File: src/rtl/wb_commit_pkg.sv
// Shared types for the writeback commit stage: register address/word types,
// the writeback source enum and the registered write-port bundle.
package wb_commit_pkg;

    localparam int XLEN  = 64;
    localparam int NREGS = 32;

    typedef logic [4:0]      creg_addr_t;
    typedef logic [XLEN-1:0] word_t;

    // Identifies which producer owns the write port in a given cycle.
    typedef enum logic [1:0] {
        WB_NONE,
        WB_ALU,
        WB_MEM,
        WB_MDU
    } wb_src_e;

    typedef struct packed {
        logic       wvalid;
        creg_addr_t wa;
        word_t      wd;
    } wb_write_t;

    // One-hot register mask; x0 never produces a bit.
    function automatic logic [NREGS-1:0] reg_onehot(input logic en, input creg_addr_t rd);
        logic [NREGS-1:0] mask;
        mask = '0;
        if (en && (rd != '0)) begin
            mask[rd] = 1'b1;
        end
        return mask;
    endfunction

endpackage

File: src/rtl/wb_prio_arb.sv
// Writeback arbiter: picks one of ALU/MEM/MDU per cycle, with aging counters
// that promote a long-waiting MEM or MDU result above the ALU.
module wb_prio_arb
    import wb_commit_pkg::*;
#(
    parameter int STARVE_LIMIT = 4,
    localparam int WAIT_W = $clog2(STARVE_LIMIT + 1)
) (
    input  logic    clk,
    input  logic    reset,
    input  logic    alu_valid,
    input  logic    mem_valid,
    input  logic    mdu_valid,
    output wb_src_e src
);

    localparam logic [WAIT_W-1:0] LIMIT = WAIT_W'(STARVE_LIMIT);

    // Index 0 tracks MEM, index 1 tracks MDU.
    logic [1:0]             aged_valid;
    logic [1:0]             aged_grant;
    logic [1:0][WAIT_W-1:0] waits;

    assign aged_valid = {mdu_valid, mem_valid};
    assign aged_grant = {src == WB_MDU, src == WB_MEM};

    generate
        for (genvar gi = 0; gi < 2; gi++) begin : g_wait
            logic [WAIT_W-1:0] wait_reg;
            logic [WAIT_W-1:0] wait_next;

            always_comb begin
                wait_next = '0;
                if (aged_valid[gi] && !aged_grant[gi]) begin
                    wait_next = (wait_reg == LIMIT) ? LIMIT : wait_reg + WAIT_W'(1);
                end
            end

            always_ff @(posedge clk) begin
                if (reset) begin
                    wait_reg <= '0;
                end else begin
                    wait_reg <= wait_next;
                end
            end

            assign waits[gi] = wait_reg;
        end
    endgenerate

    // Starved MDU beats starved MEM; MEM stays starved and wins next.
    always_comb begin
        src = WB_NONE;
        if (mdu_valid && (waits[1] == LIMIT)) begin
            src = WB_MDU;
        end else if (mem_valid && (waits[0] == LIMIT)) begin
            src = WB_MEM;
        end else if (alu_valid) begin
            src = WB_ALU;
        end else if (mem_valid) begin
            src = WB_MEM;
        end else if (mdu_valid) begin
            src = WB_MDU;
        end
    end

endmodule

File: src/rtl/wb_commit.sv
// Writeback commit stage: arbitrates producer results onto the register file
// write port, tracks registers owed long-latency results and counts commits.
module wb_commit
    import wb_commit_pkg::*;
#(
    parameter int STARVE_LIMIT = 4,
    parameter int CNT_W        = 64
) (
    input  logic             clk,
    input  logic             reset,
    input  logic             alu_valid,
    output logic             alu_ready,
    input  creg_addr_t       alu_rd,
    input  word_t            alu_data,
    input  logic             mem_valid,
    output logic             mem_ready,
    input  creg_addr_t       mem_rd,
    input  word_t            mem_data,
    input  logic             mdu_valid,
    output logic             mdu_ready,
    input  creg_addr_t       mdu_rd,
    input  word_t            mdu_data,
    input  logic             issue_valid,
    input  creg_addr_t       issue_rd,
    output logic             wvalid,
    output creg_addr_t       wa,
    output word_t            wd,
    output logic [NREGS-1:0] pending,
    output logic [CNT_W-1:0] commit_cnt
);

    wb_src_e src;

    wb_prio_arb #(
        .STARVE_LIMIT(STARVE_LIMIT)
    ) u_arb (
        .clk      (clk),
        .reset    (reset),
        .alu_valid(alu_valid),
        .mem_valid(mem_valid),
        .mdu_valid(mdu_valid),
        .src      (src)
    );

    assign alu_ready = (src == WB_ALU) && !reset;
    assign mem_ready = (src == WB_MEM) && !reset;
    assign mdu_ready = (src == WB_MDU) && !reset;

    logic xfer_alu, xfer_mem, xfer_mdu, any_xfer;

    assign xfer_alu = alu_valid && alu_ready;
    assign xfer_mem = mem_valid && mem_ready;
    assign xfer_mdu = mdu_valid && mdu_ready;
    assign any_xfer = xfer_alu || xfer_mem || xfer_mdu;

    creg_addr_t sel_rd;
    word_t      sel_data;
    wb_write_t  wb_reg, wb_next;

    always_comb begin
        sel_rd   = '0;
        sel_data = '0;
        case (src)
            WB_ALU: begin
                sel_rd   = alu_rd;
                sel_data = alu_data;
            end
            WB_MEM: begin
                sel_rd   = mem_rd;
                sel_data = mem_data;
            end
            WB_MDU: begin
                sel_rd   = mdu_rd;
                sel_data = mdu_data;
            end
            default: ;
        endcase

        // wa/wd hold between transfers; only the strobe drops.
        wb_next        = wb_reg;
        wb_next.wvalid = 1'b0;
        if (any_xfer) begin
            wb_next.wvalid = (sel_rd != '0);
            wb_next.wa     = sel_rd;
            wb_next.wd     = sel_data;
        end
    end

    always_ff @(posedge clk) begin
        if (reset) begin
            wb_reg <= '0;
        end else begin
            wb_reg <= wb_next;
        end
    end

    assign wvalid = wb_reg.wvalid;
    assign wa     = wb_reg.wa;
    assign wd     = wb_reg.wd;

    logic [NREGS-1:0] set_mask, clr_mask;
    logic [NREGS-1:0] pending_reg, pending_next;

    assign set_mask = reg_onehot(issue_valid, issue_rd);
    assign clr_mask = reg_onehot(xfer_mem, mem_rd) | reg_onehot(xfer_mdu, mdu_rd);

    // A same-cycle issue to the register being retired re-owns it.
    generate
        for (genvar gi = 0; gi < NREGS; gi++) begin : g_pend
            if (gi == 0) begin : g_x0
                assign pending_next[gi] = 1'b0;
            end else begin : g_xn
                assign pending_next[gi] = set_mask[gi] | (pending_reg[gi] & ~clr_mask[gi]);
            end
        end
    endgenerate

    always_ff @(posedge clk) begin
        if (reset) begin
            pending_reg <= '0;
        end else begin
            pending_reg <= pending_next;
        end
    end

    assign pending = pending_reg;

    logic [CNT_W-1:0] commit_cnt_reg;

    always_ff @(posedge clk) begin
        if (reset) begin
            commit_cnt_reg <= '0;
        end else if (any_xfer) begin
            commit_cnt_reg <= commit_cnt_reg + CNT_W'(1);
        end
    end

    assign commit_cnt = commit_cnt_reg;

endmodule

File: config.mk
export PLATFORM = ihp-sg13g2
export DESIGN_NAME = wb_commit
export DESIGN_NICKNAME = d
export VERILOG_FILES = /design/src/rtl/wb_commit_pkg.sv /design/src/rtl/wb_prio_arb.sv /design/src/rtl/wb_commit.sv
export SDC_FILE = /design/constraint.sdc
export NUM_CORES = 1
export LEC_CHECK = 0
export ABC_CLOCK_PERIOD_IN_PS = 3600
export BUFFER_PORTS_ARGS = -buffer_cell sg13g2_buf_2
export CORE_UTILIZATION = 55
export DETAILED_ROUTE_END_ITERATION = 7
export PLACE_DENSITY_LB_ADDON = 0.1
export SYNTH_ARGS = -nofsm -noshare
export SYNTH_HDL_FRONTEND = slang
export SYNTH_SLANG_ARGS = --single-unit
File: constraint.sdc
create_clock -name clk -period 3.6 [get_ports clk]
set_input_delay 0 -clock clk [delete_from_list [all_inputs] [get_ports clk]]
set_output_delay 0 -clock clk [all_outputs]
set_load 0.005 [all_outputs]
File: ihp-sg13g2_excerpts/config.mk
# Some lines of ihp-sg13g2/config.mk
# A value set with ?= is a default, which the design's own settings replace.
export DONT_USE_CELLS += \
sg13g2_lgcp_1 \
sg13g2_sighold \
sg13g2_slgcp_1 \
sg13g2_dfrbp_2
export IO_PLACER_V ?= Metal2
export IO_PLACER_H ?= Metal3
export MIN_ROUTING_LAYER    ?= Metal2
export MAX_ROUTING_LAYER    ?= Metal5
File: ihp-sg13g2_excerpts/tech.lef
# Some lines of ihp-sg13g2/lef/sg13g2_tech.lef
LAYER Metal2
  TYPE ROUTING ;
  DIRECTION VERTICAL ;
  PITCH 0.48 ;
  WIDTH 0.20 ;
END Metal2
LAYER Metal3
  TYPE ROUTING ;
  DIRECTION HORIZONTAL ;
  PITCH 0.42 ;
  WIDTH 0.20 ;
END Metal3
LAYER Metal4
  TYPE ROUTING ;
  DIRECTION VERTICAL ;
  PITCH 0.48 ;
  WIDTH 0.20 ;
END Metal4
LAYER Metal5
  TYPE ROUTING ;
  DIRECTION HORIZONTAL ;
  PITCH 0.42 ;
  WIDTH 0.20 ;
END Metal5
# Some lines of ihp-sg13g2/lef/sg13g2_stdcell.lef
SITE CoreSite
  CLASS CORE ;
  SIZE 0.48 BY 3.78 ;
END CoreSite
File: ihp-sg13g2_excerpts/setRC.tcl
# Some lines of ihp-sg13g2/setRC.tcl
# kohm/um and pF/um, for estimates until the routed wires are extracted.
set_layer_rc -layer Metal2 -resistance 2.53519E-03 -capacitance 1.69121E-04
set_layer_rc -layer Metal3 -resistance 1.54329E-03 -capacitance 1.82832E-04
set_layer_rc -layer Metal4 -resistance 6.31424E-04 -capacitance 1.66454E-04
set_layer_rc -layer Metal5 -resistance 6.84051E-04 -capacitance 8.57431E-05
set_wire_rc -signal -resistance 2.07259E-03 -capacitance 1.73072E-04
set_wire_rc -clock -resistance 2.48603E-03 -capacitance 1.44812E-04
File: ihp-sg13g2_excerpts/cells.lib
/* Parts of the Liberty data used for synthesis and timing (excerpt, values as in the source).
   Cells: for some kinds of gate, the type with the most total area after synthesis (run 1). Some
   cells of the worst setup path after synthesis (run 1) are included. Some of that path's arcs have
   their delay table, in full. Where several tables fit an arc's edges, the slowest sets its delay;
   tables that set no delay on this path are left out. Everything else is left out. */
/* ihp-sg13g2/lib/sg13g2_stdcell_typ_1p20V_25C.lib */
library (sg13g2_stdcell_typ_1p20V_25C) {
  delay_model : table_lookup;
  capacitive_load_unit (1,pf);
  leakage_power_unit : "1pW";
  time_unit : "1ns";
  voltage_unit : "1V";
  nom_temperature : 25;
  nom_voltage : 1.2;
  operating_conditions (sg13g2_stdcell_typ_1p20V_25C) {
    process : 1;
    temperature : 25;
    voltage : 1.2;
  }
  lu_table_template (TIMING_DELAY_7x7ds1) {
    variable_1 : input_net_transition;
    variable_2 : total_output_net_capacitance;
  }
  cell (sg13g2_a221oi_1) {
    area : 14.5152;
    cell_leakage_power : 157.856;
    pin (Y) {
      direction : "output";
      function : "!((A1*A2)+(B1*B2)+C1)";
    }
    pin (A1) {
      direction : "input";
      capacitance : 0.00296655;
      rise_capacitance : 0.00294125;
      fall_capacitance : 0.00299185;
    }
    pin (A2) {
      direction : "input";
      capacitance : 0.00300247;
      rise_capacitance : 0.00305076;
      fall_capacitance : 0.00295419;
    }
    pin (B1) {
      direction : "input";
      capacitance : 0.00292453;
      rise_capacitance : 0.00291621;
      fall_capacitance : 0.00293285;
    }
    pin (B2) {
      direction : "input";
      capacitance : 0.00302059;
      rise_capacitance : 0.00308525;
      fall_capacitance : 0.00295594;
    }
    pin (C1) {
      direction : "input";
      capacitance : 0.0028559;
      rise_capacitance : 0.00293337;
      fall_capacitance : 0.00277843;
    }
  }
  cell (sg13g2_and4_1) {
    area : 14.5152;
    pin (X) {
      direction : "output";
      function : "(A*B*C*D)";
      timing () {
        related_pin : "B";
        timing_sense : positive_unate;
        timing_type : combinational;
        cell_rise (TIMING_DELAY_7x7ds1) {
          index_1 ("0.0186, 0.0966, 0.174, 0.3294, 0.6408, 1.263, 2.5074");
          index_2 ("0.001, 0.0234, 0.039, 0.0648, 0.108, 0.18, 0.3");
          values ( \
            "0.127583, 0.210797, 0.255763, 0.328406, 0.44857, 0.647727, 0.979931", \
            "0.157046, 0.240545, 0.285983, 0.35858, 0.478557, 0.678141, 1.0117", \
            "0.18056, 0.26552, 0.311143, 0.383898, 0.504006, 0.703886, 1.036", \
            "0.217087, 0.304998, 0.350972, 0.42413, 0.544678, 0.744496, 1.07682", \
            "0.270831, 0.3647, 0.411112, 0.48413, 0.604255, 0.804193, 1.13718", \
            "0.345623, 0.453648, 0.501508, 0.574126, 0.69408, 0.894551, 1.22651", \
            "0.453219, 0.583462, 0.636456, 0.712449, 0.833553, 1.03429, 1.36555" \
          );
        }
      }
    }
    pin (A) {
      direction : "input";
      capacitance : 0.00236977;
      rise_capacitance : 0.0023564;
      fall_capacitance : 0.00238314;
    }
    pin (B) {
      direction : "input";
      capacitance : 0.00249579;
      rise_capacitance : 0.00253026;
      fall_capacitance : 0.00246131;
    }
    pin (C) {
      direction : "input";
      capacitance : 0.00249119;
      rise_capacitance : 0.00253497;
      fall_capacitance : 0.00244741;
    }
    pin (D) {
      direction : "input";
      capacitance : 0.00249915;
      rise_capacitance : 0.00255237;
      fall_capacitance : 0.00244592;
    }
  }
  cell (sg13g2_dfrbpq_1) {
    area : 48.9888;
    cell_leakage_power : 510.516;
    pin (Q) {
      direction : "output";
      function : "IQ";
    }
    pin (CLK) {
      direction : "input";
      capacitance : 0.00276968;
      rise_capacitance : 0.00296935;
      fall_capacitance : 0.00253673;
    }
    pin (D) {
      direction : "input";
      capacitance : 0.00141962;
      rise_capacitance : 0.00140953;
      fall_capacitance : 0.00142972;
    }
    pin (RESET_B) {
      direction : "input";
      capacitance : 0.00508666;
      rise_capacitance : 0.00509659;
      fall_capacitance : 0.00507838;
    }
    ff (IQ,IQN) {
      clear : "RESET_B'";
      clocked_on : "CLK";
      next_state : "D";
    }
  }
  cell (sg13g2_mux2_1) {
    area : 18.144;
    pin (X) {
      direction : "output";
      function : "(!S*A0)+(S*A1)";
      timing () {
        related_pin : "S";
        timing_sense : negative_unate;
        timing_type : combinational;
        when : "(A0 * !A1)";
        cell_fall (TIMING_DELAY_7x7ds1) {
          index_1 ("0.0186, 0.0966, 0.174, 0.3294, 0.6408, 1.263, 2.5074");
          index_2 ("0.001, 0.0234, 0.039, 0.0648, 0.108, 0.18, 0.3");
          values ( \
            "0.138607, 0.204684, 0.240811, 0.299048, 0.395457, 0.555442, 0.821987", \
            "0.171992, 0.237997, 0.274246, 0.332492, 0.428918, 0.58914, 0.855724", \
            "0.193266, 0.259153, 0.295551, 0.353757, 0.450214, 0.610351, 0.876965", \
            "0.223782, 0.289763, 0.326061, 0.384371, 0.480781, 0.640974, 0.90745", \
            "0.268417, 0.334422, 0.370815, 0.429111, 0.525507, 0.685743, 0.952196", \
            "0.330238, 0.396961, 0.433315, 0.491585, 0.588106, 0.748273, 1.01484", \
            "0.412935, 0.481315, 0.517845, 0.576458, 0.672935, 0.833431, 1.0999" \
          );
        }
      }
    }
    pin (A0) {
      direction : "input";
      capacitance : 0.00278055;
      rise_capacitance : 0.00282301;
      fall_capacitance : 0.00273808;
    }
    pin (A1) {
      direction : "input";
      capacitance : 0.00288461;
      rise_capacitance : 0.0029269;
      fall_capacitance : 0.00284232;
    }
    pin (S) {
      direction : "input";
      capacitance : 0.00505031;
      rise_capacitance : 0.00509659;
      fall_capacitance : 0.00500403;
    }
  }
  cell (sg13g2_nand2_1) {
    area : 7.2576;
    cell_leakage_power : 81.2456;
    pin (Y) {
      direction : "output";
      function : "!(A*B)";
    }
    pin (A) {
      direction : "input";
      capacitance : 0.00288593;
      rise_capacitance : 0.00292764;
      fall_capacitance : 0.00284422;
    }
    pin (B) {
      direction : "input";
      capacitance : 0.00297812;
      rise_capacitance : 0.00309603;
      fall_capacitance : 0.0028602;
    }
  }
  cell (sg13g2_nor4_1) {
    area : 10.8864;
    pin (Y) {
      direction : "output";
      function : "!(A+B+C+D)";
      timing () {
        related_pin : "B";
        timing_sense : negative_unate;
        timing_type : combinational;
        cell_rise (TIMING_DELAY_7x7ds1) {
          index_1 ("0.0186, 0.0966, 0.174, 0.3294, 0.6408, 1.263, 2.5074");
          index_2 ("0.001, 0.0234, 0.039, 0.0648, 0.108, 0.18, 0.3");
          values ( \
            "0.110973, 0.377816, 0.561058, 0.863887, 1.37066, 2.21586, 3.62286", \
            "0.136035, 0.404107, 0.587948, 0.891238, 1.39861, 2.24406, 3.65119", \
            "0.152795, 0.425111, 0.609337, 0.912966, 1.42021, 2.26533, 3.6744", \
            "0.176436, 0.465207, 0.650311, 0.954239, 1.46609, 2.30749, 3.71512", \
            "0.20601, 0.536736, 0.730395, 1.03846, 1.54689, 2.39279, 3.80151", \
            "0.242056, 0.649116, 0.865109, 1.19216, 1.71385, 2.56176, 3.97013", \
            "0.303205, 0.820733, 1.07775, 1.44935, 2.01475, 2.89457, 4.31428" \
          );
        }
      }
    }
    pin (A) {
      direction : "input";
      capacitance : 0.00298675;
      rise_capacitance : 0.0029524;
      fall_capacitance : 0.00302109;
    }
    pin (B) {
      direction : "input";
      capacitance : 0.003003;
      rise_capacitance : 0.00299387;
      fall_capacitance : 0.00301212;
    }
    pin (C) {
      direction : "input";
      capacitance : 0.00297233;
      rise_capacitance : 0.00298617;
      fall_capacitance : 0.00295848;
    }
    pin (D) {
      direction : "input";
      capacitance : 0.00283259;
      rise_capacitance : 0.00292446;
      fall_capacitance : 0.00274073;
    }
  }
}
# ---- Word-level counts from Yosys, hierarchy flattened
# Cells that the tools add are included.
dict set report op_classes {
  order_cmp 6
  mux 18
  bitwise 97
  reduce_logical 30
  eq_ne 5
  addsub 3
}
# operator count
set op_table {}
lappend op_table {{$pmux W64 S3} 1}
lappend op_table {{$mux W32} 3}
lappend op_table {{$add A64 B1 Y64 const B} 1}
lappend op_table {{$not A1 Y1} 34}
lappend op_table {{$or A32 B32 Y32} 1}
lappend op_table {{$and A1 B1 Y1} 31}
lappend op_table {{$or A1 B1 Y1} 31}
lappend op_table {{$reduce_bool A5 Y1} 4}
lappend op_table {{$lt A5 B6 Y1 const B} 3}
lappend op_table {{$logic_and A1 B1 Y1} 16}
lappend op_table {{$demux W1 S5} 3}
lappend op_table {{$ge A5 B1 Y1 const B} 3}
lappend op_table {{$pmux W5 S3} 1}
lappend op_table {{$mux W2} 5}
lappend op_table {{$add A3 B1 Y3 const B} 2}
lappend op_table {{$eq A3 B3 Y1 const B} 2}
lappend op_table {{$mux W3} 2}
lappend op_table {{$reduce_or A2 Y1} 3}
lappend op_table {{$reduce_or A3 Y1} 2}
lappend op_table {{$eq A2 B2 Y1 const B} 2}
lappend op_table {{$logic_not A1 Y1} 3}
lappend op_table {{$mux W1} 3}
lappend op_table {{$eq A2 B1 Y1 const B} 1}
lappend op_table {{$logic_or A1 B1 Y1} 2}
dict set report totals {
  wordCells 169
  register_bits 172
  in_bits 218
  output_inout_bits 169
}

# ---- Depth between registers and ports, before layout
# Gate-level depths: netlist (run 1).
dict set report depth {
  depth_word 14
  mapped_depth 9
  ltp_nobuf 5
}

# ---- Hierarchy
# From an unflattened synthesis (run 1), not the netlist that was laid out.
dict set report hier_totals {
  cells_unflattened 1071
  area_unflattened_um2 17722.8
}
# mod cells_each area_per_inst_um2 instances seq_area_each_um2
set by_module_without_submodules {}
lappend by_module_without_submodules {wb_commit 1031 17098.7 1 8083.2}
lappend by_module_without_submodules {wb_prio_arb 40 624.2 1 293.9}

# ---- Worst setup path before layout (run 1)
# Ideal clock, no wire load.
dict set report synth_path {
  kind {register -> register}
  start {register commit_cnt_reg[27] (netlist: commit_cnt[27])}
  end {register commit_cnt_reg[63] (netlist: commit_cnt[63])}
  path_buffers 3
  required_time_ps 3478
  arrival_time_ps 1217
  setup_time_ps 122
  stages_incl_launch_ff 9
  synth_period_minus_slack_ps 1339
  slack_ps 2261
  cell_sequence {dfrbpq_1 > and4_1 > buf_2 > and4_1 > buf_2 > nand4_1 > buf_1 > nor4_1 > mux2_1}
}
dict set report synth_via {
  elab_chain_cells 1
}
# item line
set synth_lines {}
lappend synth_lines {{start, declared} wb_commit.sv:128} ;# logic [CNT_W-1:0] commit_cnt_reg;
lappend synth_lines {{start signal, assigned} wb_commit.sv:134} ;# commit_cnt_reg <= commit_cnt_reg + CNT_W'(1);
lappend synth_lines {{$add A64 B1 Y64} wb_commit.sv:134}
# Every way passes these cells.
# A chain may end at the register's enable or synchronous reset.

# ---- Worst setup path in the final report (run 1)
dict set report layout_path {
  start {input port mem_valid}
  end {register wb_reg, in the netlist wd[42]}
}
dict set report layout_via {
  elab_chain_cells 9
  elab_cells_between_ends 17
  classes_between {eq/ne: 3; mux: 5; reduce/logical: 9}
}
# item line
set layout_lines {}
lappend layout_lines {{start, declared} wb_commit.sv:15} ;# input logic mem_valid,
lappend layout_lines {{$mux W2} wb_prio_arb.sv:60} ;# end else if (mem_valid) begin
lappend layout_lines {{$mux W2} wb_prio_arb.sv:58} ;# end else if (alu_valid) begin
lappend layout_lines {{$mux W2} wb_prio_arb.sv:56} ;# end else if (mem_valid && (waits[0] == LIMIT)) begin
lappend layout_lines {{$mux W2} wb_prio_arb.sv:54} ;# if (mdu_valid && (waits[1] == LIMIT)) begin
lappend layout_lines {{$eq A2 B1 Y1 or $eq A2 B2 Y1 (tied branches)} {wb_commit.sv:45, wb_commit.sv:63, wb_commit.sv:46}}
lappend layout_lines {{$logic_and A1 B1 Y1, on equally long branches} {wb_commit.sv:45, wb_commit.sv:46}}
lappend layout_lines {{$logic_and A1 B1 Y1, on equally long branches} {wb_commit.sv:51, wb_commit.sv:52}}
lappend layout_lines {{$logic_or A1 B1 Y1 (2 in a row)} wb_commit.sv:54} ;# assign any_xfer = xfer_alu || xfer_mem || xfer_mdu;
lappend layout_lines {{end signal, assigned} wb_commit.sv:93} ;# wb_reg <= wb_next;
lappend layout_lines {{end, declared} wb_commit.sv:58} ;# wb_write_t wb_reg, wb_next;
# Several ways; a longest one is shown, not always the timed one.

# ---- Cells and area after synthesis (run 1), for the excerpt's cell types
# cell_type count total_area_um2
set synth_cells_by_type {}
lappend synth_cells_by_type {dfrbpq_1 171 8377.1}
lappend synth_cells_by_type {a221oi_1 102 1480.6}
lappend synth_cells_by_type {nand2_1 94 682.2}
lappend synth_cells_by_type {and4_1 13 188.7}
lappend synth_cells_by_type {nor4_1 8 87.1}
lappend synth_cells_by_type {mux2_1 1 18.1}
lappend synth_cells_by_type {{other types (28)} 621 6034.3}
lappend synth_cells_by_type {{all cells} 1010 16868.1}

# ---- Slew, load and delay along the worst setup path after synthesis (run 1)
# Ideal clock, no wire load.
dict set report synth_launch {
  kind {register -> register}
  launch_clock_arrival_ns 0.0000
}
# cell_type arc edges input_transition_ns load_cap_pF cell_delay_ns
set synth_arcs {}
lappend synth_arcs {dfrbpq_1 {CLK -> Q} {rise -> rise} 0.0000 0.0196 0.2013}
lappend synth_arcs {and4_1 {B -> X} {rise -> rise} 0.0884 0.0027 0.1601}
lappend synth_arcs {buf_2 {A -> X} {rise -> rise} 0.0384 0.0144 0.0862}
lappend synth_arcs {and4_1 {A -> X} {rise -> rise} 0.0417 0.0027 0.1288}
lappend synth_arcs {buf_2 {A -> X} {rise -> rise} 0.0377 0.0178 0.0911}
lappend synth_arcs {nand4_1 {B -> Y} {rise -> fall} 0.0483 0.0022 0.0910}
lappend synth_arcs {buf_1 {A -> X} {fall -> fall} 0.0706 0.0115 0.1010}
lappend synth_arcs {nor4_1 {B -> Y} {fall -> rise} 0.0463 0.0051 0.1687}
lappend synth_arcs {mux2_1 {S -> X} {rise -> fall} 0.1520 0.0014 0.1885}
dict set report synth_path_end {
  arrival_time_ns 1.2168
  required_time_ns 3.4782
  slack_ns 2.2615
}

==> results of run 1 <==
-- cell usage after synthesis, drive strengths merged, types with 2 or more instances --
cell    instances  share of area
and4           13          0.011
or3            27          0.020
nor4           13          0.012
nor2b           8         0.0043
nor2           54          0.023
or2             3         0.0016
nand2b         29          0.016
or4             2         0.0017
and2           68          0.037
nand3          27          0.015
a221oi        102          0.088
a21o           31          0.023
a22oi          10         0.0064
nor3           26          0.015
inv            28         0.0090
nand3b          5         0.0038
a21oi         100          0.054
xor2           19          0.016
nand2          94          0.040
dfrbpq        171           0.50
xnor2          17          0.015
o21ai          31          0.017
nand4          21          0.014
buf            96          0.050
and3           12         0.0090
-- where the power goes --
| part | switching (mW) | internal (mW) |
|---|---|---|
| Combinational | 0.219 | 0.247 |
| Sequential | 0.0304 | 2.65 |
| Clock | 0.648 | 1.33 |
-- worst max-delay path, delay by kind of cell --
kind / cells / cell delay (ps)
AO/OA/AOI/OAI: 3 / 680
buffers and inverters: 8 / 1730
AND/OR/NAND/NOR: 2 / 200
-- per-stage QoR --
| stage | area [um2] | util | instances |
|---|---|---|---|
| after floorplan | 18100 | - | 1180 |
| after global placement | 21400 | 0.719 | 1555 |
| after detailed placement | 21400 | 0.719 | 1555 |
| after CTS | 25300 | 0.853 | 1762 |
| after global routing | 25300 | 0.853 | 1762 |
| final | 25300 | 0.853 | 1762 |
-- kinds of logic after synthesis --
group / after synthesis
other: 2
buffers and inverters: 124
AOI/OAI and AO/OA: 274
and+or+nand+nor: 402
muxes: 1
DFF: 171
xor gates and xnor gates: 36
-- what timing repair did --
| action | in CTS | in global routing |
|---|---|---|
| endpoints found under the setup margin | 0 | 0 |
| hold buffers | 147 | 0 |
| setup buffers | 0 | 0 |
| endpoints found under the hold margin | 106 | 0 |
-- per-layer routing --
layer   track usage  routed length, um  vias to the layer above
Metal5     0.000549                121                        -
Metal1            -                  -                     5119
Metal4       0.0350               6840                       17
Metal2        0.435              27800                     5310
Metal3        0.236              23400                      881
-- area by class of cell --
class                   count  area [um2]  share of cell area
clock inverters            11        59.9             0.00236
multi-input cells         713        7480               0.295
clock buffers              49        1500              0.0594
flip-flops and latches    171        8380               0.331
inverters                  28         152             0.00601
repair buffers            618        6520               0.257
tie cells                 172        1250              0.0493
-- path summary, 6_finish.rpt --
check                                                  from                          end  slack [ps]  cells after the start
worst max-delay path                              mem_valid                       wd[42]        1240                     13
worst min-delay path                            issue_rd[2]                   pending[6]          30                      4
worst max register to register  u_arb.g_wait[1].wait_reg[0]                       wd[42]        1270                     10
worst min register to register  u_arb.g_wait[1].wait_reg[0]  u_arb.g_wait[1].wait_reg[0]         290                      1
==> results.json, run 1 <==
{
  "status": "complete, but fails checks",
  "violations": "max-fanout violations",
  "grt_first_pass_wirelength_um": 84800,
  "setup_viol": 0,
  "synthMuxAreaShare": 0.00108,
  "fin_crit_ps": 2360,
  "grt_usage": 0.170,
  "crit_type": "in -> reg",
  "portBuffers": 385,
  "grt_max_degree": 17,
  "cts_tree": "done",
  "routed_via_density": 6.43,
  "insertion_delay_ps": 380,
  "hold_slack_ps": 33.9,
  "cp_data_required_time_ps": 3850,
  "hpwl_um": 39300,
  "powerDensity_nw_per_um2": 202,
  "critPathSlowestCell": "dlygate4sd3_1",
  "cts_root_buffer": "buf_8",
  "power_mw": 5.12,
  "filler_cell_count": 931,
  "crit_arrival_ps": 2610,
  "synth_xor_area_frac": 0.0310,
  "max_freq_ghz": 0.424,
  "finalHoldViolCount": 0,
  "dieArea_um2": 44200,
  "rsz0062_at_grt": "false",
  "period_share": 0.656,
  "row_count": 45,
  "drtAntennaViolNets": 0,
  "worst_slew_pin_slew_ps": 693,
  "synth_flop_cell": "dfrbpq_1",
  "antenna_found_initial": 0,
  "io_pins": 387,
  "clock_sinks": 171,
  "routed_wl_um": 58100,
  "finalClockSkew_ps": 13.7,
  "numCtsBuffers": 49,
  "grt_pass1_vias": 10900,
  "synth_compound_area_frac": 0.189,
  "synthDistinctLibCells": 34,
  "grt.overflow.total": 0,
  "clockBufferDepth": 3,
  "drive_gt1_frac": 0.252,
  "synth.avg_cell_area_um2": 16.7,
  "antenna_cells": 0,
  "cap_violations": 0,
  "post-route-drc-count": 0,
  "area_delta_synth_final_pct": 50.2,
  "final_cell_mix": "buf_2 (385), dfrbpq_1 (171), tiehi (171)",
  "syn_area_um2": 16900,
  "nWellTaps": 0,
  "clk_pin_slew_ps": 30,
  "crit_chain": "dlygate4sd3_1, buf_2, buf_1, nor2_1, a21oi_1, nor2_1, buf_1, buf_1, buf_1, buf_1, a221oi_1, a21oi_1, dlygate4sd3_1",
  "yosysWarnings": 1,
  "htree_levels": 5,
  "finalSetupTns_ps": 0,
  "power_leakage_nw": 520,
  "setup_ws_ps": 1240,
  "crit_fanout": 8,
  "final_nets": 1971,
  "start_util": 0.568,
  "drtIter0Drc": 1254,
  "synth-simple-area-share": 0.223,
  "critPathMostFrequentCell": "buf_1",
  "hold_class": "in -> reg",
  "critical-path-max-stage-delay_ps": 410,
  "wl_per_cell_um": 33.0,
  "synth-seq-area-share": 0.497,
  "core_area_um2": 29700,
  "gp_congestion": 0.694,
  "synth_comb_area_leader": "simple AND/OR/NAND/NOR gates",
  "die_w_um": 210,
  "die_h_um": 210,
  "maxSlewViolCount": 0,
  "ys_ff_latch": 171,
  "final_common_cell": "buf_2",
  "start_kind": "input port",
  "ir_drop_mv": 3.02,
  "num_vias": 11300,
  "slew_headroom": 0.724,
  "dp_slack_ps": 1800,
  "cts_resized": 0,
  "drtPass1Iterations": 5,
  "syn_inst": 1010,
  "end_kind": "flop",
  "drv_fanout": 1
}
(Power assumes the default switching activity.)
==> run 2, diff against run 1 <==
- ABC_CLOCK_PERIOD_IN_PS: 3600 -> 2470
- CORE_UTILIZATION: 55 -> 51
- clock period: 3.6 -> 2.47 ns (I/O delays scaled with it)
==> results.json, run 2 (synthesis gave the netlist of run 1 again) <==
{
  "period_share": 0.897,
  "finalClockSkew_ps": 11.7,
  "use_metal2": 0.390,
  "clk_pin_slew_ps": 30,
  "maxSlewViolCount": 0,
  "grt.overflow.total": 0,
  "hold_slack_ps": 24.9,
  "end_kind": "flop",
  "max_freq_ghz": 0.452,
  "gp_congestion": 0.690,
  "die_h_um": 217,
  "grt.busiest_layer": "Metal2",
  "grt_util_metal4": 0.0105,
  "row_count": 47,
  "routed_via_density": 6.12,
  "critPathSlowestCell": "dlygate4sd3_1",
  "cts_root_buffer": "buf_8",
  "dieArea_um2": 47000,
  "drtPass1Iterations": 4,
  "cts_tree": "done",
  "numCtsBuffers": 49,
  "critical-path-max-stage-delay_ps": 410,
  "hold_class": "in -> reg",
  "setup_viol": 0,
  "io_pins": 387,
  "multi_input_area_um2": 7480,
  "final_cell_mix": "buf_2 (388), dfrbpq_1 (171), tiehi (171)",
  "clockBufferDepth": 3,
  "rsz0062_at_grt": "false",
  "crit_fanout": 7,
  "grt_first_pass_wirelength_um": 80600,
  "min_path_cells": 4,
  "finalHoldViolCount": 0,
  "grt_usage": 0.150,
  "fin_crit_ps": 2210,
  "start_kind": "flop",
  "antenna_cells": 0,
  "violations": "max-fanout violations",
  "slew_headroom": 0.752,
  "crit_chain": "nor2_1, nand3_1, and3_1, buf_1, buf_1, a22oi_1, dlygate4sd3_1, a221oi_1, dlygate4sd3_1",
  "power_mw": 7.43,
  "finalSetupTns_ps": 0,
  "cts_resized": 0,
  "final_nets": 1981,
  "routed_wl_um": 54900,
  "core_area_um2": 32200,
  "use_metal3": 0.217,
  "die_w_um": 217,
  "wl_per_cell_um": 31.0,
  "cap_violations": 0,
  "drv_fanout": 1,
  "crit_type": "reg -> reg",
  "r2r_cells": 9,
  "num_vias": 10800,
  "drtAntennaViolNets": 0,
  "grt_max_degree": 17,
  "regArea_um2": 8380,
  "clock_sinks": 171,
  "dp_slack_ps": 584,
  "crit_arrival_ps": 2470,
  "htree_levels": 5,
  "grt_pass1_vias": 10600,
  "drtIter0Drc": 968,
  "ir_drop_mv": 7.16,
  "power_leakage_nw": 647,
  "hpwl_um": 39800,
  "post-route-drc-count": 0,
  "cp_data_required_time_ps": 2730,
  "start_util": 0.523,
  "setup_ws_ps": 255,
  "filler_cell_count": 1236,
  "final_common_cell": "buf_2",
  "powerDensity_nw_per_um2": 292,
  "cts_setup_buffers": 0,
  "status": "complete, but fails checks",
  "antenna_found_initial": 0,
  "portBuffers": 385,
  "worst_slew_pin_slew_ps": 623,
  "insertion_delay_ps": 370,
  "area_delta_synth_final_pct": 50.8,
  "nWellTaps": 0,
  "drive_gt1_frac": 0.252
}
==> run 2: cell types whose count changed in the layout (fill, tap and decap cells not counted), sizes merged <==
cell / delta
buf: +7
dlygate4sd3: +3
==> run 2: repair_timing <==
| item | in CTS | in global routing |
|---|---|---|
| hold buffers | 150 | 0 |
| setup endpoints to repair | 0 | 0 |
| endpoints found under the hold margin | 106 | 0 |
==> run 2: where the power goes <==
| part | internal, mW | switching (mW) |
|---|---|---|
| Sequential | 3.86 | 0.0421 |
| Clock | 1.93 | 0.927 |
| Combinational | 0.364 | 0.309 |
==> run 2: metrics by stage <==
stage	instances	util	area, um2
2_1_floorplan	1180	-	18100
3_3_place_gp	1562	0.665	21400
3_5_place_dp	1562	0.665	21400
4_1_cts	1772	0.789	25400
5_1_grt	1772	0.789	25400
6_report	1772	0.789	25400
==> run 2: layer usage <==
| metal | vias to the layer above | part of all wire | wire, um |
|---|---|---|---|
| Metal1 | 5140 | - | - |
| Metal2 | 5049 | 0.50 | 27500 |
| Metal3 | 629 | 0.41 | 22700 |
| Metal4 | 22 | 0.083 | 4540 |
| Metal5 | - | 0.0034 | 184 |
==> run 2: critical path: cells and delay by family, from the launching register on <==
kind            cells  cell delay (ps)
buf+inv             4             1140
simple gates        3              590
flops               1              200
compound gates      2              170
==> run 2: layout make-up <==
type	count	share of cell area
flip-flops and latches	171	0.329
inverters	28	0.00599
clock buffers	49	0.0591
repair buffers	628	0.260
multi-input cells	713	0.294
clock inverters	11	0.00235
tie cells	172	0.0491
==> run 2: worst paths after layout <==
| kind | start | to | slack, ps |
|---|---|---|---|
| min | alu_rd[4] | wvalid | 20 |
| max | u_arb.g_wait[1].wait_reg[0] | wd[12] | 260 |
| max reg2reg | u_arb.g_wait[1].wait_reg[0] | wd[12] | 260 |
| min reg2reg | u_arb.g_wait[1].wait_reg[0] | u_arb.g_wait[1].wait_reg[0] | 290 |
